This run uses the IHP SG13G2 PDK with a modified .lib file. The gates' delay, capacitance and power values were changed, so the results differ from those of the original IHP SG13G2. The other PDK files (.lef, .gds, wire RC) are unchanged.

[config.mk]
export PLATFORM = ihp-sg13g2
export DESIGN_NAME = multicycle_decoder
export DESIGN_NICKNAME = d
export VERILOG_FILES = /design/src/rtl/multicycle_decoder.sv
export SDC_FILE = /design/constraint.sdc
export NUM_CORES = 1
export LEC_CHECK = 0
export BUFFER_PORTS_ARGS = -buffer_cell sg13g2_buf_2
export CAP_MARGIN = 10
export CORE_AREA = 20 20 91 94
export CTS_CLUSTER_SIZE = 7
export DETAILED_ROUTE_END_ITERATION = 7
export DIE_AREA = 0 0 111 114
export GPL_TIMING_DRIVEN = 0
export HOLD_SLACK_MARGIN = 0.05
export LIB_FILES = /design/modified/sg13g2_stdcell_typ_1p20V_25C.lib
export PLACE_DENSITY = 0.86
export SYNTH_ARGS = -nofsm -noshare
export SYNTH_HDL_FRONTEND = slang
export SYNTH_SLANG_ARGS = --single-unit
[constraint.sdc]
create_clock -name clk -period 1.7 [get_ports clk]
set_input_delay 0.085 -clock clk [delete_from_list [all_inputs] [get_ports clk]]
set_output_delay 0.085 -clock clk [all_outputs]
set_load 0.02 [all_outputs]
[src/rtl/multicycle_decoder.sv]
// Multi-cycle RISC-V decoder: latches one instruction per fetch handshake and steps it through
// execute, memory and writeback states, driving datapath controls as a Moore machine.
module multicycle_decoder #(
  parameter int ALUOP_W      = 4,
  parameter int MEM_TIMEOUT  = 15,
  parameter bit CHECK_FUNCT7 = 1'b1
) (
  input  logic               clk,
  input  logic               reset,
  input  logic [31:0]        instr,
  input  logic               instr_valid,
  output logic               instr_ready,
  input  logic               mem_ack,
  input  logic               trap_clr,
  output logic [ALUOP_W-1:0] AluOp,
  output logic               regw,
  output logic               imm,
  output logic               incr,
  output logic               memr,
  output logic               memw,
  output logic [2:0]         mem_size,
  output logic               wbsel,
  output logic               illegal
);

  localparam logic [6:0] OP_RALU   = 7'b0110011;
  localparam logic [6:0] OP_IALU   = 7'b0010011;
  localparam logic [6:0] OP_ILOAD  = 7'b0000011;
  localparam logic [6:0] OP_SSTORE = 7'b0100011;

  localparam int CNT_W = (MEM_TIMEOUT <= 1) ? 1 : $clog2(MEM_TIMEOUT);
  localparam logic [CNT_W-1:0] CNT_LAST = CNT_W'((MEM_TIMEOUT > 0) ? (MEM_TIMEOUT - 1) : 0);

  typedef enum logic [2:0] {
    S_DECODE = 3'd0,
    S_EXEC   = 3'd1,
    S_MEM    = 3'd2,
    S_WB     = 3'd3,
    S_TRAP   = 3'd4
  } state_t;

  state_t           state, state_nx;
  logic [31:0]      ir;
  logic [CNT_W-1:0] cnt, cnt_nx;
  logic             ir_load;

  logic [6:0] opcode;
  logic [2:0] funct3;
  logic [6:0] funct7;
  logic       is_ialu, is_load, is_store, bad;
  logic [3:0] alu_op4;
  logic       unused_ir_bits;

  assign opcode         = ir[6:0];
  assign funct3         = ir[14:12];
  assign funct7         = ir[31:25];
  assign unused_ir_bits = ^{ir[24:15], ir[11:7]};

  // Flags encodings outside the supported RV32I ALU/load/store subset.
  function automatic logic enc_illegal(input logic [6:0] op, input logic [2:0] f3,
                                       input logic [6:0] f7);
    logic f7_ok, shift;
    f7_ok = (f7 == 7'b0000000) || (f7 == 7'b0100000);
    shift = (f3 == 3'b001) || (f3 == 3'b101);
    case (op)
      OP_RALU:   enc_illegal = CHECK_FUNCT7 && !f7_ok;
      OP_IALU:   enc_illegal = CHECK_FUNCT7 && shift && !f7_ok;
      OP_ILOAD:  enc_illegal = !((f3 == 3'b000) || (f3 == 3'b001) || (f3 == 3'b010) ||
                                 (f3 == 3'b100) || (f3 == 3'b101));
      OP_SSTORE: enc_illegal = (f3 > 3'b010);
      default:   enc_illegal = 1'b1;
    endcase
  endfunction

  // Only the shift-immediate form of IALU carries the arithmetic/logical bit in funct7.
  function automatic logic [3:0] alu_decode(input logic [6:0] op, input logic [2:0] f3,
                                            input logic [6:0] f7);
    case (op)
      OP_RALU: alu_decode = {f3, f7[5]};
      OP_IALU: alu_decode = (f3 == 3'b101) ? {f3, f7[5]} : {f3, 1'b0};
      default: alu_decode = 4'b0000;
    endcase
  endfunction

  assign is_ialu  = (opcode == OP_IALU);
  assign is_load  = (opcode == OP_ILOAD);
  assign is_store = (opcode == OP_SSTORE);
  assign bad      = enc_illegal(opcode, funct3, funct7);
  assign alu_op4  = alu_decode(opcode, funct3, funct7);

  // State, instruction register and memory-wait counter.
  always_ff @(posedge clk) begin
    if (reset) begin
      state <= S_DECODE;
      ir    <= 32'h0000_0000;
      cnt   <= '0;
    end else begin
      state <= state_nx;
      cnt   <= cnt_nx;
      if (ir_load) begin
        ir <= instr;
      end else begin
        ir <= ir;
      end
    end
  end

  // Next-state logic and Moore outputs; incr on a store also follows the acknowledge.
  always_comb begin
    state_nx    = state;
    cnt_nx      = cnt;
    ir_load     = 1'b0;
    instr_ready = 1'b0;
    AluOp       = '0;
    regw        = 1'b0;
    imm         = 1'b0;
    incr        = 1'b0;
    memr        = 1'b0;
    memw        = 1'b0;
    mem_size    = 3'b000;
    wbsel       = 1'b0;
    illegal     = 1'b0;
    case (state)
      S_DECODE: begin
        instr_ready = 1'b1;
        if (instr_valid) begin
          ir_load  = 1'b1;
          state_nx = S_EXEC;
        end else begin
          state_nx = S_DECODE;
        end
      end
      S_EXEC: begin
        if (bad) begin
          state_nx = S_TRAP;
        end else if (is_load || is_store) begin
          imm      = 1'b1;
          cnt_nx   = '0;
          state_nx = S_MEM;
        end else begin
          AluOp[3:0] = alu_op4;
          regw       = 1'b1;
          incr       = 1'b1;
          imm        = is_ialu;
          state_nx   = S_DECODE;
        end
      end
      S_MEM: begin
        memr     = is_load;
        memw     = is_store;
        imm      = 1'b1;
        mem_size = funct3;
        if (mem_ack) begin
          if (is_load) begin
            state_nx = S_WB;
          end else begin
            incr     = 1'b1;
            state_nx = S_DECODE;
          end
        end else if (MEM_TIMEOUT != 0) begin
          if (cnt == CNT_LAST) begin
            state_nx = S_TRAP;
          end else begin
            cnt_nx   = cnt + {{(CNT_W-1){1'b0}}, 1'b1};
            state_nx = S_MEM;
          end
        end else begin
          state_nx = S_MEM;
        end
      end
      S_WB: begin
        regw     = 1'b1;
        wbsel    = 1'b1;
        incr     = 1'b1;
        mem_size = funct3;
        state_nx = S_DECODE;
      end
      S_TRAP: begin
        illegal = 1'b1;
        if (trap_clr) begin
          state_nx = S_DECODE;
        end else begin
          state_nx = S_TRAP;
        end
      end
      default: begin
        state_nx = S_DECODE;
      end
    endcase
  end

endmodule

[ihp-sg13g2_excerpts/config.mk]
# From ihp-sg13g2/config.mk (excerpt)
# The design's config.mk overrides what is set with ?=.
export DONT_USE_CELLS += \
sg13g2_lgcp_1 \
sg13g2_sighold \
sg13g2_slgcp_1 \
sg13g2_dfrbp_2
export IO_PLACER_V ?= Metal2
export IO_PLACER_H ?= Metal3
export CORE_MARGIN ?= 17.5
export PLACE_DENSITY ?= 0.65
export MIN_ROUTING_LAYER    ?= Metal2
export MAX_ROUTING_LAYER    ?= Metal5
[ihp-sg13g2_excerpts/tech.lef]
# From ihp-sg13g2/lef/sg13g2_tech.lef (excerpt)
LAYER Metal2
  TYPE ROUTING ;
  DIRECTION VERTICAL ;
  PITCH 0.48 ;
  WIDTH 0.20 ;
END Metal2
LAYER Metal3
  TYPE ROUTING ;
  DIRECTION HORIZONTAL ;
  PITCH 0.42 ;
  WIDTH 0.20 ;
END Metal3
LAYER Metal4
  TYPE ROUTING ;
  DIRECTION VERTICAL ;
  PITCH 0.48 ;
  WIDTH 0.20 ;
END Metal4
LAYER Metal5
  TYPE ROUTING ;
  DIRECTION HORIZONTAL ;
  PITCH 0.42 ;
  WIDTH 0.20 ;
END Metal5
# From ihp-sg13g2/lef/sg13g2_stdcell.lef (excerpt)
SITE CoreSite
  CLASS CORE ;
  SIZE 0.48 BY 3.78 ;
END CoreSite
[ihp-sg13g2_excerpts/setRC.tcl]
# From ihp-sg13g2/setRC.tcl (excerpt)
# Resistance in kohm and capacitance in pF, per um of wire. Final timing uses extracted values instead.
set_layer_rc -layer Metal2 -resistance 2.53519E-03 -capacitance 1.69121E-04
set_layer_rc -layer Metal3 -resistance 1.54329E-03 -capacitance 1.82832E-04
set_layer_rc -layer Metal4 -resistance 6.31424E-04 -capacitance 1.66454E-04
set_layer_rc -layer Metal5 -resistance 6.84051E-04 -capacitance 8.57431E-05
set_wire_rc -signal -resistance 2.07259E-03 -capacitance 1.73072E-04
set_wire_rc -clock -resistance 2.48603E-03 -capacitance 1.44812E-04
[ihp-sg13g2_excerpts/modified/cells.lib]
/* modified .lib (not the original values) */
/* An excerpt, not the whole library; the values are the modified ones that the flow read. Cells:
   for some kinds of gate, the type with the most total area after synthesis of the first run. It
   also covers part of the worst setup path after synthesis of the first run. Delay tables are given
   for some arcs of that path, cut to the rows and columns near its slews and loads. The other
   tables are samples, cut to their first index points. Everything else is left out. */
/* /design/modified/sg13g2_stdcell_typ_1p20V_25C.lib (modified) */
library (sg13g2_stdcell_typ_1p20V_25C) {
  delay_model : table_lookup;
  capacitive_load_unit (1,pf);
  leakage_power_unit : "1pW";
  time_unit : "1ns";
  voltage_unit : "1V";
  nom_voltage : 1.2;
  power_lut_template (POWER_7x7ds1) {
    variable_1 : input_transition_time;
    variable_2 : total_output_net_capacitance;
  }
  lu_table_template (TIMING_DELAY_7x7ds1) {
    variable_1 : input_net_transition;
    variable_2 : total_output_net_capacitance;
  }
  power_lut_template (passive_POWER_7x1ds1) {
    variable_1 : input_transition_time;
  }
  cell (sg13g2_a21oi_1) {
    area : 9.072;
    cell_leakage_power : 84.713;
    pin (Y) {
      direction : "output";
      function : "!((A1*A2)+B1)";
      timing () {
        related_pin : "A1";
        timing_sense : negative_unate;
        timing_type : combinational;
        cell_rise (TIMING_DELAY_7x7ds1) {
          index_1 ("0.0186, 0.0966");
          index_2 ("0.001, 0.0234");
          values ( \
            "0.0389355, 0.148323", \
            "0.0602977, 0.175264" \
          );
        }
      }
      internal_power () {
        related_pin : "B1";
        rise_power (POWER_7x7ds1) {
          index_1 ("0.0186, 0.0966, 0.174");
          index_2 ("0.001, 0.0234, 0.039");
          values ( \
            "0.00277802, 0.0033323, 0.00328117", \
            "0.00270439, 0.00302401, 0.00308351", \
            "0.00289515, 0.00292918, 0.00300289" \
          );
        }
      }
    }
    pin (A1) {
      direction : "input";
      capacitance : 0.00313448;
      rise_capacitance : 0.00310536;
      fall_capacitance : 0.0031636;
    }
    pin (A2) {
      direction : "input";
      capacitance : 0.00317147;
      rise_capacitance : 0.00321965;
      fall_capacitance : 0.00312329;
    }
    pin (B1) {
      direction : "input";
      capacitance : 0.00299342;
      rise_capacitance : 0.00306675;
      fall_capacitance : 0.0029201;
    }
  }
  cell (sg13g2_and2_1) {
    area : 9.072;
    cell_leakage_power : 202.287;
    pin (X) {
      direction : "output";
      function : "(A*B)";
      timing () {
        related_pin : "B";
        timing_sense : positive_unate;
        timing_type : combinational;
        cell_rise (TIMING_DELAY_7x7ds1) {
          index_1 ("0.3294, 0.6408, 1.263");
          index_2 ("0.001, 0.0234");
          values ( \
            "0.134872, 0.199424", \
            "0.171508, 0.242868", \
            "0.219561, 0.302452" \
          );
        }
      }
    }
    pin (A) {
      direction : "input";
      capacitance : 0.0019832;
      rise_capacitance : 0.00198461;
      fall_capacitance : 0.00198178;
    }
    pin (B) {
      direction : "input";
      capacitance : 0.00197817;
      rise_capacitance : 0.00201981;
      fall_capacitance : 0.00193654;
    }
  }
  cell (sg13g2_buf_4) {
    area : 14.5152;
    cell_leakage_power : 306.992;
    pin (X) {
      direction : "output";
      function : "A";
      timing () {
        related_pin : "A";
        timing_sense : positive_unate;
        timing_type : combinational;
        cell_fall (TIMING_DELAY_7x7ds1) {
          index_1 ("0.0186, 0.0966");
          index_2 ("0.001, 0.0936");
          values ( \
            "0.0530779, 0.107649", \
            "0.0848683, 0.140297" \
          );
        }
      }
    }
    pin (A) {
      direction : "input";
      capacitance : 0.00273959;
      rise_capacitance : 0.00285581;
      fall_capacitance : 0.00262338;
    }
  }
  cell (sg13g2_buf_8) {
    area : 23.5872;
    pin (X) {
      direction : "output";
      function : "A";
      timing () {
        related_pin : "A";
        timing_sense : positive_unate;
        timing_type : combinational;
        cell_rise (TIMING_DELAY_7x7ds1) {
          index_1 ("0.0186, 0.0966, 0.174");
          index_2 ("0.001, 0.1872");
          values ( \
            "0.0474898, 0.109404", \
            "0.0796267, 0.142541", \
            "0.100535, 0.165118" \
          );
        }
      }
    }
    pin (A) {
      direction : "input";
      capacitance : 0.00633868;
      rise_capacitance : 0.00644455;
      fall_capacitance : 0.00623281;
    }
  }
  cell (sg13g2_dfrbpq_1) {
    area : 48.9888;
    cell_leakage_power : 459.464;
    pin (Q) {
      direction : "output";
      function : "IQ";
      timing () {
        related_pin : "CLK";
        timing_sense : non_unate;
        timing_type : rising_edge;
        cell_fall (TIMING_DELAY_7x7ds1) {
          index_1 ("0.0186, 0.0966");
          index_2 ("0.001, 0.0234, 0.039");
          values ( \
            "0.121885, 0.165203, 0.192547", \
            "0.151596, 0.195014, 0.222466" \
          );
        }
      }
    }
    pin (CLK) {
      direction : "input";
      capacitance : 0.00229883;
      rise_capacitance : 0.00246456;
      fall_capacitance : 0.00210549;
      internal_power () {
        rise_power (passive_POWER_7x1ds1) {
          index_1 ("0.0186, 0.0966");
          values ( \
            "0.0163493, 0.0157775" \
          );
        }
      }
    }
    pin (D) {
      direction : "input";
      capacitance : 0.00117828;
      rise_capacitance : 0.00116991;
      fall_capacitance : 0.00118667;
    }
    pin (RESET_B) {
      direction : "input";
      capacitance : 0.00422193;
      rise_capacitance : 0.00423017;
      fall_capacitance : 0.00421506;
    }
    ff (IQ,IQN) {
      clear : "RESET_B'";
      clocked_on : "CLK";
      next_state : "D";
    }
  }
  cell (sg13g2_inv_1) {
    area : 5.4432;
    cell_leakage_power : 48.5125;
    pin (Y) {
      direction : "output";
      function : "!(A)";
      timing () {
        related_pin : "A";
        timing_sense : negative_unate;
        timing_type : combinational;
        cell_rise (TIMING_DELAY_7x7ds1) {
          index_1 ("0.0186, 0.0966");
          index_2 ("0.001, 0.0234, 0.039");
          values ( \
            "0.0193308, 0.0798031, 0.120449", \
            "0.0374434, 0.119736, 0.162001" \
          );
        }
      }
    }
    pin (A) {
      direction : "input";
      capacitance : 0.00203589;
      rise_capacitance : 0.00207263;
      fall_capacitance : 0.00199915;
    }
  }
  cell (sg13g2_mux2_1) {
    area : 18.144;
    cell_leakage_power : 221.705;
    pin (X) {
      direction : "output";
      function : "(!S*A0)+(S*A1)";
      timing () {
        related_pin : "A0";
        timing_sense : positive_unate;
        timing_type : combinational;
        cell_rise (TIMING_DELAY_7x7ds1) {
          index_1 ("0.0186, 0.0966, 0.174");
          index_2 ("0.001, 0.0234");
          values ( \
            "0.0816506, 0.154637", \
            "0.118354, 0.191684", \
            "0.14333, 0.217583" \
          );
        }
      }
    }
    pin (A0) {
      direction : "input";
      capacitance : 0.00261372;
      rise_capacitance : 0.00265363;
      fall_capacitance : 0.0025738;
    }
    pin (A1) {
      direction : "input";
      capacitance : 0.00271153;
      rise_capacitance : 0.00275129;
      fall_capacitance : 0.00267178;
    }
    pin (S) {
      direction : "input";
      capacitance : 0.00474729;
      rise_capacitance : 0.00479079;
      fall_capacitance : 0.00470379;
    }
  }
  cell (sg13g2_nand2_1) {
    area : 7.2576;
    cell_leakage_power : 121.868;
    pin (Y) {
      direction : "output";
      function : "!(A*B)";
      timing () {
        related_pin : "B";
        timing_sense : negative_unate;
        timing_type : combinational;
        cell_fall (TIMING_DELAY_7x7ds1) {
          index_1 ("0.0186, 0.0966");
          index_2 ("0.001, 0.0234, 0.039");
          values ( \
            "0.0350609, 0.128175, 0.191859", \
            "0.0596944, 0.16506, 0.229528" \
          );
        }
      }
      internal_power () {
        related_pin : "B";
        rise_power (POWER_7x7ds1) {
          index_1 ("0.0186, 0.0966, 0.174");
          index_2 ("0.001, 0.0234");
          values ( \
            "0.00166879, 0.00179501", \
            "0.00153828, 0.00167855", \
            "0.00163781, 0.0016258" \
          );
        }
      }
    }
    pin (A) {
      direction : "input";
      capacitance : 0.00265506;
      rise_capacitance : 0.00269343;
      fall_capacitance : 0.00261668;
    }
    pin (B) {
      direction : "input";
      capacitance : 0.00273987;
      rise_capacitance : 0.00284835;
      fall_capacitance : 0.00263138;
    }
  }
  cell (sg13g2_nor3_1) {
    area : 9.072;
    pin (Y) {
      direction : "output";
      function : "!(A+B+C)";
      timing () {
        related_pin : "A";
        timing_sense : negative_unate;
        timing_type : combinational;
        cell_rise (TIMING_DELAY_7x7ds1) {
          index_1 ("0.0186, 0.0966, 0.174");
          index_2 ("0.0234, 0.039, 0.0648");
          values ( \
            "0.286626, 0.428628, 0.66303", \
            "0.315103, 0.45755, 0.692774", \
            "0.33767, 0.48034, 0.715645" \
          );
        }
      }
    }
    pin (A) {
      direction : "input";
      capacitance : 0.00310131;
      rise_capacitance : 0.00305923;
      fall_capacitance : 0.00314337;
    }
    pin (B) {
      direction : "input";
      capacitance : 0.00311293;
      rise_capacitance : 0.00310303;
      fall_capacitance : 0.00312284;
    }
    pin (C) {
      direction : "input";
      capacitance : 0.00298572;
      rise_capacitance : 0.00306547;
      fall_capacitance : 0.00290598;
    }
  }
  cell (sg13g2_nor4_2) {
    area : 21.7728;
    cell_leakage_power : 293.316;
    pin (Y) {
      direction : "output";
      function : "!(A+B+C+D)";
    }
    pin (A) {
      direction : "input";
      capacitance : 0.00593165;
      rise_capacitance : 0.00586312;
      fall_capacitance : 0.00600016;
    }
    pin (B) {
      direction : "input";
      capacitance : 0.00588867;
      rise_capacitance : 0.0058708;
      fall_capacitance : 0.00590654;
    }
    pin (C) {
      direction : "input";
      capacitance : 0.00584222;
      rise_capacitance : 0.00587115;
      fall_capacitance : 0.00581329;
    }
    pin (D) {
      direction : "input";
      capacitance : 0.00569999;
      rise_capacitance : 0.00589024;
      fall_capacitance : 0.00550974;
    }
  }
  cell (sg13g2_o21ai_1) {
    area : 9.072;
    cell_leakage_power : 111.443;
    pin (Y) {
      direction : "output";
      function : "!((A1+A2)*B1)";
      timing () {
        related_pin : "A1";
        timing_sense : negative_unate;
        timing_type : combinational;
        cell_rise (TIMING_DELAY_7x7ds1) {
          index_1 ("0.0186, 0.0966");
          index_2 ("0.001, 0.0234");
          values ( \
            "0.0835519, 0.279534", \
            "0.119185, 0.32004" \
          );
        }
      }
    }
    pin (A1) {
      direction : "input";
      capacitance : 0.00246123;
      rise_capacitance : 0.00252885;
      fall_capacitance : 0.00239361;
    }
    pin (A2) {
      direction : "input";
      capacitance : 0.00243864;
      rise_capacitance : 0.0025751;
      fall_capacitance : 0.00230217;
    }
    pin (B1) {
      direction : "input";
      capacitance : 0.00234303;
      rise_capacitance : 0.00240872;
      fall_capacitance : 0.00227734;
    }
  }
  cell (sg13g2_or3_2) {
    area : 14.5152;
    cell_leakage_power : 185.72;
    pin (X) {
      direction : "output";
      function : "(A+B+C)";
      timing () {
        related_pin : "A";
        timing_sense : positive_unate;
        timing_type : combinational;
        cell_rise (TIMING_DELAY_7x7ds1) {
          index_1 ("0.0186, 0.0966");
          index_2 ("0.001, 0.0468, 0.078");
          values ( \
            "0.0551068, 0.109613, 0.142119", \
            "0.0875013, 0.142531, 0.174943" \
          );
        }
      }
    }
    pin (A) {
      direction : "input";
      capacitance : 0.00235298;
      rise_capacitance : 0.00236052;
      fall_capacitance : 0.00234542;
    }
    pin (B) {
      direction : "input";
      capacitance : 0.0022946;
      rise_capacitance : 0.00232626;
      fall_capacitance : 0.00226294;
    }
    pin (C) {
      direction : "input";
      capacitance : 0.00218101;
      rise_capacitance : 0.00227045;
      fall_capacitance : 0.00209156;
    }
  }
  cell (sg13g2_tiehi) {
    area : 7.2576;
    cell_leakage_power : 56.3241;
    pin (L_HI) {
      direction : "output";
      function : "1";
    }
  }
}
# results with the modified .lib
== Use of the excerpt's cells after synthesis of the first run ==
{| class="wikitable"
|+ Instances and area
! cell !! count !! area (um2)
|-
| dfrbpq_1 || 24 || 1175.7
|-
| nand2_1 || 39 || 283.0
|-
| a21oi_1 || 27 || 244.9
|-
| buf_4 || 7 || 101.6
|-
| o21ai_1 || 11 || 99.8
|-
| nor4_2 || 4 || 87.1
|-
| and2_1 || 9 || 81.6
|-
| nor3_1 || 6 || 54.4
|-
| inv_1 || 9 || 49.0
|-
| buf_8 || 2 || 47.2
|-
| mux2_1 || 1 || 18.1
|-
| or3_2 || 1 || 14.5
|-
| tiehi || 1 || 7.3
|-
| types not in the excerpt (17) || 39 || 404.6
|-
| total || 180 || 2668.9
|}

== Slew, load and delay along the worst setup path after synthesis of the first run ==
No wires, ideal clock.

* Kind: register -> register
* Clock arrival at the launching flip-flop: 0.0000 ns

{| class="wikitable"
|+ Arc by arc
! cell !! pins !! transitions !! slew at the input (ns) !! fanout !! load (pF) !! cell delay (ns) !! output arrival (ns)
|-
| dfrbpq_1 || CLK->Q || rise->fall || 0.0000 || 1 || 0.0026 || 0.1179 || 0.1179
|-
| buf_4 || A->X || fall->fall || 0.0151 || 8 || 0.0220 || 0.0640 || 0.1820
|-
| nor3_1 || A->Y || fall->rise || 0.0268 || 3 || 0.0275 || 0.3269 || 0.5089
|-
| and2_1 || B->X || rise->rise || 0.3879 || 1 || 0.0064 || 0.1578 || 0.6666
|-
| buf_8 || A->X || rise->rise || 0.0429 || 9 || 0.0292 || 0.0669 || 0.7336
|-
| buf_8 || A->X || rise->rise || 0.0247 || 10 || 0.0287 || 0.0592 || 0.7928
|-
| nand2_1 || B->Y || rise->fall || 0.0238 || 1 || 0.0032 || 0.0458 || 0.8386
|-
| a21oi_1 || A1->Y || fall->rise || 0.0307 || 1 || 0.0012 || 0.0431 || 0.8816
|}

* Arrival: 0.8816 ns
* Data required time: 1.6034 ns
* Path slack: 0.7218 ns

# results with the modified .lib
==> summary.md, run 1 <==
| Metric | Value |
|---|---|
| Post-route DRC | `0` |
| Biggest area contributors in the synthesized netlist | `dfrbpq_1 (44%), nand2_1 (11%), a21oi_1 (9.2%)` |
| Data arrival, critical path | `between 1000 and 1500 ps` |
| Most used flip-flop cell after synthesis | `dfrbpq_1` |
| Post-synth top area cell | `dfrbpq_1` |
| Final-report max-slew violation count | `0` |
| Post-layout minimum cycle time | `1290 ps` |
| Worst Setup Path Type | `flop to flop` |
| Pwr per Cell Area | `roughly 460 nW/um2` |
| Setup Total Neg Slack | `0 ps` |
| Worst setup timing slack at the placement stage | `between 400 and 500 ps` |
| Final GP Congestion | `0.500` |
| Die footprint | `12700 um2` |
| Layout overhead on the synthesized area | `22.8%` |
| Count of input and output buffers | `35` |
| List of most frequent post-synthesis cells | `nand2_1 (39), a21oi_1 (27), dfrbpq_1 (24)` |
| Clock latency of the later-clocked register in the worst-skew pair | `150 ps` |
| Summed instance area of the synthesized netlist | `2670 um2` |
| Antenna cell count | `0` |
| Unrepaired setup endpoints after global routing | `false` |
| Average detailed-routed wire length per instance | `20.9 um` |
| Sinks on Clock Net | `24` |
| CTS Hold Bufs | `1` |
| Critical-path maximum fanout | `8` |
| Number of warnings reported in the yosys synthesis log | `1` |
| Fin crit share | `76.2%` |
| Metal2 wire length | `2.81 mm` |
| Number of H-tree branching levels | `2` |
| Number of max-fanout violations in the final report | `0` |
| Post-detail-place hpwl | `around 4.2 mm` |
| Total routing usage reported by global routing | `6.18%` |
| Mapped Cells | `180` |
| Post-DRT Antenna Nets | `0` |
| Portion of the post-synthesis area used by sequential elements | `44.1%` |
| Count of cell types in the netlist | `30` |
| Buffer cell driving the clock tree root | `buf_4` |
| Fill cell count | `between 200 and 300` |
| Router iterations before antenna repair | `4` |
| Worst-case vdd ir drop | `3.85 mV` |
| Proportion of netlist area held by the largest area contributor | `44.1%` |
| Number of buffers added by the clock tree synthesis step | `5` |
| TritonCTS clock tree | `built` |
| Fin Clk Skew | `between 1 and 1.5 ps` |
| Count of maximum capacitance violations | `0` |
| Number of gates resized after CTS | `0` |
| Leak | `~100 nW` |
| Number of global-route vias before repair | `around 1400` |
| I/O pin count | `52` |
| Remaining Overflow, GRT | `0` |
| Leading cell type by number of instances after synthesis | `nand2_1` |
| Final setup violation count | `0` |
| Iter 0 DRT Violations | `between 80 and 90` |
| DR vias | `1326` |
| # nets final | `288` |
| Avg Cell Area, Syn | `14.8 um2` |
| Fin Hold WS | `75.3 ps` |
| Core footprint | `4800 um2` |
| Pin count of the biggest net entering global routing | `9` |
| Overall die width | `111 um` |
| Post-CTS Repair Setup Buffers | `0` |
| Class of the tightest hold or removal check | `primary input to flop` |
| Number of endpoints with negative hold slack in the final report | `0` |
| Result of the run | `finished clean` |
| Headroom to the max-slew limit | `88.0%` |
| Max layer used | `Metal4` |
| Maximum frequency from static timing analysis | `just under 0.8 GHz` |
| Max Root-Sink Buffers | `2` |
| Synthesized flop and latch total | `24` |
| Fraction of layout instances using a drive strength above 1 | `24.9%` |
| Total wire length | `approximately 5.2 mm` |
| Total number of tap cells | `0` |
| Final Non-Filler Cells | `249` |
| Routed length on Metal3 | `around 2.3 mm` |
| Number of instances in the placed design | `~240` |
| Clock-pin slew of the registers on the worst-case setup and hold paths | `about 30 ps` |
| Critical path endpoint category | `flop` |
| Least-Margin Pin Slew | `roughly 300 ps` |
| Post-route worst setup slack | `approximately 410 ps` |
| Number of antenna violations at the first check in global routing | `0` |
| Nature of the critical path startpoint | `flop` |
| Routed vias/inst | `about 5.3` |
| Effective utilization at floorplan | `55.6%` |
| Metal4 wirelength from detailed routing | `between 100 and 150 um` |
| Die boundary height | `around 110 um` |
| Wire length of the first global-routing pass | `around 8.6 mm` |
| Endpoint required time on the critical path | `1750 ps` |
| Number of core rows | `18` |
-- metrics by stage --
step / util, % / cell area (um2) / total power, W
2_1_floorplan: - / 2840 / 0.00127
3_3_place_gp: 65.7 / 3150 / 0.00131
3_5_place_dp: 66.4 / 3190 / 0.00132
4_1_cts: 68.3 / 3280 / 0.00151
5_1_grt: 68.3 / 3280 / 0.00154
6_report: 68.3 / 3280 / 0.00150
-- cell usage in the layout, fill, tap and decap left out, types with 2 or more instances in the layout --
master,instances
a21oi_1,27
a221oi_1,5
and2_1,9
buf_1,6
buf_2,37
buf_4,12
buf_8,2
dfrbpq_1,24
inv_1,9
nand2_1,39
nand2_2,4
nand2b_1,2
nand3_1,2
nand3b_1,2
nand4_1,2
nor2_1,9
nor2b_1,3
nor3_1,6
nor4_2,4
o21ai_1,11
tiehi,24
-- worst paths after layout --
path / slack (ps) / from / to / cells past startpoint
max: 410 / state[1]$_SDFF_PP0_ / ir[28]$_SDFFE_PP0P_ / 9
min: 80 / instr[26] / ir[26]$_SDFFE_PP0P_ / 3
max reg2reg: 410 / state[1]$_SDFF_PP0_ / ir[28]$_SDFFE_PP0P_ / 9
min reg2reg: 240 / ir[1]$_SDFFE_PP0P_ / ir[1]$_SDFFE_PP0P_ / 2
-- sequential cells by signal, indices dropped and copies added, names as in the netlist --
signal	count
cnt	4
ir	17
state	3
-- routing by layer --
metal   vias up  global-route usage [%]
Metal5        -                       0
Metal4        0                       0
Metal3       21                    9.40
Metal2      562                    16.4
Metal1      743                       -
-- logic make-up after synthesis --
logic type,synth area share [%]
and+or+nand+nor,30.1
AOI/OAI and AO/OA,16.5
DFF,44.1
buffers and inverters,8.36
muxes,0.680
other,0.272
-- power by group --
part,total [W],switching (W),internal [W]
logic,0.000114,0.0000627,0.0000509
clock network,0.000192,0.0000958,0.0000962
registers,0.00119,0.0000126,0.00118
total,0.00150,0.000171,0.00133
-- critical path, stage by stage, from the launching register on --
cell	delay, ps
dfrbpq_1	130
buf_2	90
nor3_1	260
and2_1	150
buf_8	60
buf_1	130
buf_8	90
buf_1	140
nand2_1	80
a21oi_1	60
-- layout make-up --
class | count | area, um2 | area share [%]
plain buffers | 12 | 174 | 5.31
clock buffers | 5 | 72.6 | 2.21
inverters | 9 | 49.0 | 1.49
multi-input cells | 134 | 1260 | 38.5
flip-flops and latches | 24 | 1180 | 35.9
tie cells | 24 | 174 | 5.31
repair buffers | 41 | 370 | 11.3
(Power assumes the default switching activity.)
==> inputs of run 2 (changes only) <==
CORE_AREA = 20 20 97 100   (was 20 20 91 94)
DIE_AREA = 0 0 117 120   (was 0 0 111 114)
PLACE_DENSITY = 0.77   (was 0.86)
clock period = 1.1 ns   (was 1.7 ns; I/O delays follow)
# results with the modified .lib
==> run 2 against run 1 <==
Effect of this change:
- the run now ends with setup timing unresolved
- sequential share of layout area down 3.3 points
- non-clock buffer count up 26
- first-iteration DRC count down 55%
- via count up 9.0%
- global-route usage down 0.54 points
- combinational power up 84%
- die area up 11%
- critical path depth down 3
- clock skew up 1.5 ps
- largest cell class unchanged
==> summary.md, run 2 (synthesis gave the netlist of run 1 again) <==
| Metric | Value |
|---|---|
| Overall die width | `117 um` |
| Class of the tightest hold or removal check | `primary input to flop` |
| Wire length of the first global-routing pass | `a little under 9 mm` |
| Cell with the biggest individual delay on the critical path | `nor4_2` |
| Result of the run | `finished with violations` |
| Post-route DRC | `0` |
| Fin crit share | `103%` |
| Effective utilization at floorplan | `46.0%` |
| Number of global-route vias before repair | `1467` |
| Headroom to the max-slew limit | `92.0%` |
| Pin count of the biggest net entering global routing | `9` |
| Core footprint | `5810 um2` |
| Crit-path leading delay family | `simple AND/OR/NAND/NOR gates` |
| Nature of the critical path startpoint | `flop` |
| Post-layout minimum cycle time | `~1100 ps` |
| I/O pin count | `52` |
| DR vias | `1446` |
| Internal reg-to-reg setup slack | `90 ps` |
| Number of H-tree branching levels | `2` |
| Number of core rows | `20` |
| Endpoint required time on the critical path | `between 1000 and 1500 ps` |
| Biggest registers after layout | `ir x17, cnt x4, state x3` |
| Sinks on Clock Net | `24` |
| Number of max-fanout violations in the final report | `0` |
| Overall Power | `0.00237 W` |
| # nets final | `314` |
| Fraction of layout instances using a drive strength above 1 | `25.5%` |
| Least-Margin Pin Slew | `between 200 and 250 ps` |
| Die boundary height | `120 um` |
| Data arrival, critical path | `approximately 1100 ps` |
| Remaining Overflow, GRT | `0` |
| Layout overhead on the synthesized area | `35.6%` |
| Total routing usage reported by global routing | `between 5 and 6%` |
| Total number of tap cells | `0` |
| Count of input and output buffers | `35` |
| Count of maximum capacitance violations | `0` |
| Max Root-Sink Buffers | `2` |
| Clock latency of the later-clocked register in the worst-skew pair | `around 150 ps` |
| Iter 0 DRT Violations | `40` |
| Maximum frequency from static timing analysis | `just under 0.9 GHz` |
| Violations in the final reports | `setup timing` |
| Number of endpoints with negative hold slack in the final report | `0` |
| Clock-pin slew of the registers on the worst-case setup and hold paths | `30 ps` |
| Number of antenna violations at the first check in global routing | `0` |
| Worst stage delay on the critical path | `between 150 and 200 ps` |
| Post-DRT Antenna Nets | `0` |
| Critical-path maximum fanout | `4` |
| Post-route worst setup slack | `-28.8 ps` |
| Leak | `approximately 150 nW` |
| Die footprint | `14000 um2` |
| Number of buffers added by the clock tree synthesis step | `5` |
| Final setup violation count | `4` |
| Critical path endpoint category | `output pin` |
| Number of flip-flops under the largest register name | `17` |
| Final-report max-slew violation count | `0` |
| Unrepaired setup endpoints after global routing | `true` |
| Fin Clk Skew | `2.86 ps` |
| Commonest non-fill, non-tap cell in the layout | `buf_2` |
| Worst Path Buf+Inv | `1` |
| Worst Setup Path Type | `flop to output pin` |
| Post-detail-place hpwl | `roughly 4.3 mm` |
| Average detailed-routed wire length per instance | `20.6 um` |
| Buffer cell driving the clock tree root | `buf_4` |
| Antenna cell count | `0` |
| Logic depth of the worst setup path including buffers | `6` |
| Commonest non-fill, non-tap cells in the layout | `buf_2 (40), nand2_1 (38), a21oi_1 (27)` |
| Router iterations before antenna repair | `4` |
| Fin Hold WS | `55.5 ps` |
| Reg2reg path depth | `7` |
| Final GP Congestion | `0.516` |
| Instance count along the most critical hold path | `3` |
| Fill cell count | `337` |
| Register with the most flip-flops | `ir` |
| Sequence of cells on the critical path | `nor4_2 -> a221oi_1 -> nor3_2 -> nand2_2 -> o21ai_1 -> buf_2` |
| Pwr per Cell Area | `654 nW/um2` |
| Routed vias/inst | `about 5.3` |
| TritonCTS clock tree | `built` |
| Total wire length | `5.68 mm` |
| Worst-case vdd ir drop | `between 8 and 9 mV` |
run 2: cell count changes in the layout (fill, tap and decap cells not counted):
cell           delta
buf_2             +3
nor3_2            +3
dfrbpq_1          -1
dlygate4sd3_1    +13
nor3_1            -3
dfrbpq_2          +1
nand2_1           -1
buf_1            +10
nand2_2           +1
run 2: power by group:
group / switching [W] / internal, W
combinational: 0.000103 / 0.000107
sequential: 0.0000205 / 0.00183
clock: 0.000160 / 0.000149
run 2: what timing repair did:
item | in CTS | in global routing
hold buffers | 13 | 1
hold endpoints to repair | 13 | 1
endpoints found under the setup margin | 16 | 17
setup buffers | 6 | 7
gates resized for setup | 5 | 2
pin swaps | 10 | 9
run 2: path summary, 6_finish.rpt:
check | start | end
max reg2reg | ir[13]$_SDFFE_PP0P_ | cnt[1]$_SDFFE_PP0P_
max | ir[25]$_SDFFE_PP0P_ | imm
min reg2reg | ir[30]$_SDFFE_PP0P_ | ir[30]$_SDFFE_PP0P_
min | instr[27] | ir[27]$_SDFFE_PP0P_
run 2: through the flow:
stage | setup slack (ps) | TNS, ps | cells | area (um2) | util [%]
2_1_floorplan | 122 | 0 | 203 | 2840 | -
3_3_place_gp | 98.1 | 0 | 238 | 3150 | 54.3
3_5_place_dp | -163 | -1080 | 243 | 3190 | 54.9
4_1_cts | -35.7 | -70.3 | 267 | 3540 | 61.0
5_1_grt | -120 | -429 | 275 | 3620 | 62.3
6_report | -28.8 | -62.8 | 275 | 3620 | 62.3
run 2: layer usage:
layer   global-route usage [%]  wire length, um  part of all wire, %  vias to the layer above
Metal1                       -                -                    -                      796
Metal2                    14.9             3110                   55                      632
Metal3                    8.57             2460                   43                       18
Metal4                       0              109                  1.9                        0
Metal5                       0                0                    0                        -
run 2: cell type report:
type / count / area [um2] / share of cell area [%]
plain buffers: 12 / 174 / 4.81
clock buffers: 5 / 72.6 / 2.01
inverters: 9 / 49.0 / 1.35
multi-input cells: 134 / 1290 / 35.6
flip-flops and latches: 24 / 1180 / 32.5
tie cells: 24 / 174 / 4.81
repair buffers: 67 / 682 / 18.9
run 2: worst register-to-register path, stage delays in order, from the launching register on:
cell	delay, ps
dfrbpq_1	170
nand2b_1	120
a221oi_1	180
buf_1	100
or3_1	60
buf_4	80
a221oi_1	70
nor3_1	120
==> inputs of run 3 (changes only) <==
BUFFER_PORTS_ARGS = -buffer_cell sg13g2_buf_4   (was -buffer_cell sg13g2_buf_2)
SLEW_MARGIN = 0   (was not set)
# results with the modified .lib
==> run 3 against run 2 <==
Effect of this change:
- the run still ends with setup timing unresolved
- via count increased by 2.4%
- total power grew 1.2%
- sequential cell count unchanged
- design area is 8.7% higher
- clock skew up 1.8 ps
- global-route usage grew 0.27 points
- maximum frequency is 4.7% lower
- setup slack got worse by 56 ps
- worst hold slack improved by 21 ps
- critical endpoint is now incr
- non-clock buffer count increased by 7
- first-iteration DRC count rose by 45%
==> summary.md, run 3 (synthesis gave the netlist of run 1 again) <==
| Metric | Value |
|---|---|
| Router iterations before antenna repair | `4` |
| Number of endpoints with negative hold slack in the final report | `0` |
| Data arrival, critical path | `between 1000 and 1500 ps` |
| Post-route DRC | `0` |
| Final-report max-slew violation count | `0` |
| Biggest registers after layout | `ir x17, cnt x4, state x3` |
| Post-DRT Antenna Nets | `0` |
| I/O pin count | `52` |
| Count of maximum capacitance violations | `0` |
| Number of flip-flops under the largest register name | `17` |
| Critical-path maximum fanout | `3` |
| Max Root-Sink Buffers | `2` |
| Utilization of the core after routing | `roughly two thirds` |
| Headroom to the max-slew limit | `around nine tenths` |
| Layout overhead on the synthesized area | `47.4%` |
| Register with the most flip-flops | `ir` |
| Post-route worst setup slack | `-84.7 ps` |
| Overall die width | `117 um` |
| Nature of the critical path startpoint | `flop` |
| Clock-pin slew of the registers on the worst-case setup and hold paths | `30 ps` |
| Final Non-Filler Cells | `around 280` |
| Post-route design area | `3930 um2` |
| Total wire length | `5.70 mm` |
| Post-layout minimum cycle time | `1180 ps` |
| Iter 0 DRT Violations | `58` |
| Post-detail-place hpwl | `4.21 mm` |
| Cell Area, Placed | `3380 um2` |
| Number of antenna violations at the first check in global routing | `0` |
| Least-Margin Pin Slew | `242 ps` |
| Fin Hold WS | `76.3 ps` |
| Effective utilization at floorplan | `around 46%` |
| Fill cell count | `292` |
| Fin crit share | `108%` |
| Remaining Overflow, GRT | `0` |
| Leak | `between 100 and 150 nW` |
| Final setup violation count | `3` |
| Endpoint required time on the critical path | `1040 ps` |
| Number of H-tree branching levels | `2` |
| Buffer cell driving the clock tree root | `buf_4` |
| Commonest non-fill, non-tap cells in the layout | `buf_4 (45), nand2_1 (38), a21oi_1 (27)` |
| Number of core rows | `20` |
| Violations in the final reports | `setup timing` |
| Total number of tap cells | `0` |
| Average detailed-routed wire length per instance | `20.2 um` |
| Sinks on Clock Net | `24` |
| Die footprint | `around 14000 um2` |
| Total routing usage reported by global routing | `around 5.9%` |
| DR vias | `1481` |
| Worst-case vdd ir drop | `5.12 mV` |
| Result of the run | `finished with violations` |
| Number of global-route vias before repair | `roughly 1600` |
| Wire length of the first global-routing pass | `9.27 mm` |
| Class of the tightest hold or removal check | `primary input to flop` |
| Internal reg-to-reg setup slack | `~100 ps` |
| Core footprint | `5810 um2` |
| Maximum frequency from static timing analysis | `0.844 GHz` |
| Antenna cell count | `0` |
| Number of instances in the placed design | `243` |
| Routed vias/inst | `5.25` |
| Number of max-fanout violations in the final report | `0` |
| Fraction of layout instances using a drive strength above 1 | `25.5%` |
| Critical path endpoint category | `output pin` |
| Worst Setup Path Type | `flop to output pin` |
| # nets final | `321` |
| Number of buffers added by the clock tree synthesis step | `5` |
| Count of input and output buffers | `35` |
| Clock latency of the later-clocked register in the worst-skew pair | `160 ps` |
| Pin count of the biggest net entering global routing | `9` |
| Fin Clk Skew | `~4.7 ps` |
| Final GP Congestion | `0.517` |
| Worst setup timing slack at the placement stage | `-159 ps` |
| Unrepaired setup endpoints after global routing | `true` |
| Die boundary height | `120 um` |
| Pwr per Cell Area | `approximately 610 nW/um2` |
| TritonCTS clock tree | `built` |
| Commonest non-fill, non-tap cell in the layout | `buf_4` |
-- run 3: cell types whose count changed in the layout (fill, tap and decap cells not counted) --
cell           change
buf_4             +33
buf_2             -34
nor2_1             -1
nor2_2             +1
dfrbpq_1           +1
buf_8              +3
buf_1              +1
dfrbpq_2           -1
dlygate4sd3_1      +4
-- run 3: final timing paths --
| kind | startpoint | end | cells past startpoint |
|---|---|---|---|
| hold / removal | mem_ack | state[0]$_SDFF_PP0_ | 3 |
| setup reg to reg | ir[13]$_SDFFE_PP0P_ | cnt[1]$_SDFFE_PP0P_ | 7 |
| hold reg to reg | ir[1]$_SDFFE_PP0P_ | ir[1]$_SDFFE_PP0P_ | 2 |
| setup / recovery | ir[27]$_SDFFE_PP0P_ | incr | 8 |
-- run 3: power breakdown --
group,total [W],internal [W],switching [W]
registers,0.00184,0.00182,0.0000204
clock network,0.000312,0.000149,0.000163
logic,0.000237,0.000132,0.000105
total,0.00239,0.00211,0.000288
-- run 3: stage by stage --
stage	TNS [ps]	total power [W]
detailed placement	-1180	0.00205
global route	-904	0.00247
global placement	0	0.00204
CTS	-166	0.00240
floorplan	0	0.00197
finish	-223	0.00239
-- run 3: final cells by class --
type | count | area, um2 | area share, %
Multi-Input combinational cell | 134 | 1290 | 32.8
Tie cell | 24 | 174 | 4.43
Timing Repair Buffer | 74 | 996 | 25.3
Inverter | 9 | 49.0 | 1.25
Clock buffer | 5 | 72.6 | 1.85
Sequential cell | 24 | 1180 | 29.9
Buffer | 12 | 174 | 4.43
-- run 3: per-layer routing --
metal | up-vias | part of all wire [%] | global-route usage [%] | routed length (um)
Metal2 | 625 | 54 | 15.7 | 3080
Metal5 | - | 0 | 0 | 0
Metal3 | 37 | 42 | 8.80 | 2380
Metal4 | 0 | 4.3 | 0.208 | 246
Metal1 | 819 | - | - | -
-- run 3: critical path, cell delays in order (launching register included) --
cell	delay (ps)
dfrbpq_1	150
nor4_2	170
a221oi_1	130
nor3_2	100
nand2_2	80
buf_2	70
buf_1	50
o21ai_1	120
buf_4	110
-- run 3: what timing repair did --
action                     4_1_cts  5_1_grt
hold buffers                    18        0
setup endpoints to repair       18       19
pin swaps                        6       16
hold endpoints to repair        18        0
gates resized for setup          4        9
setup buffers                    5       11
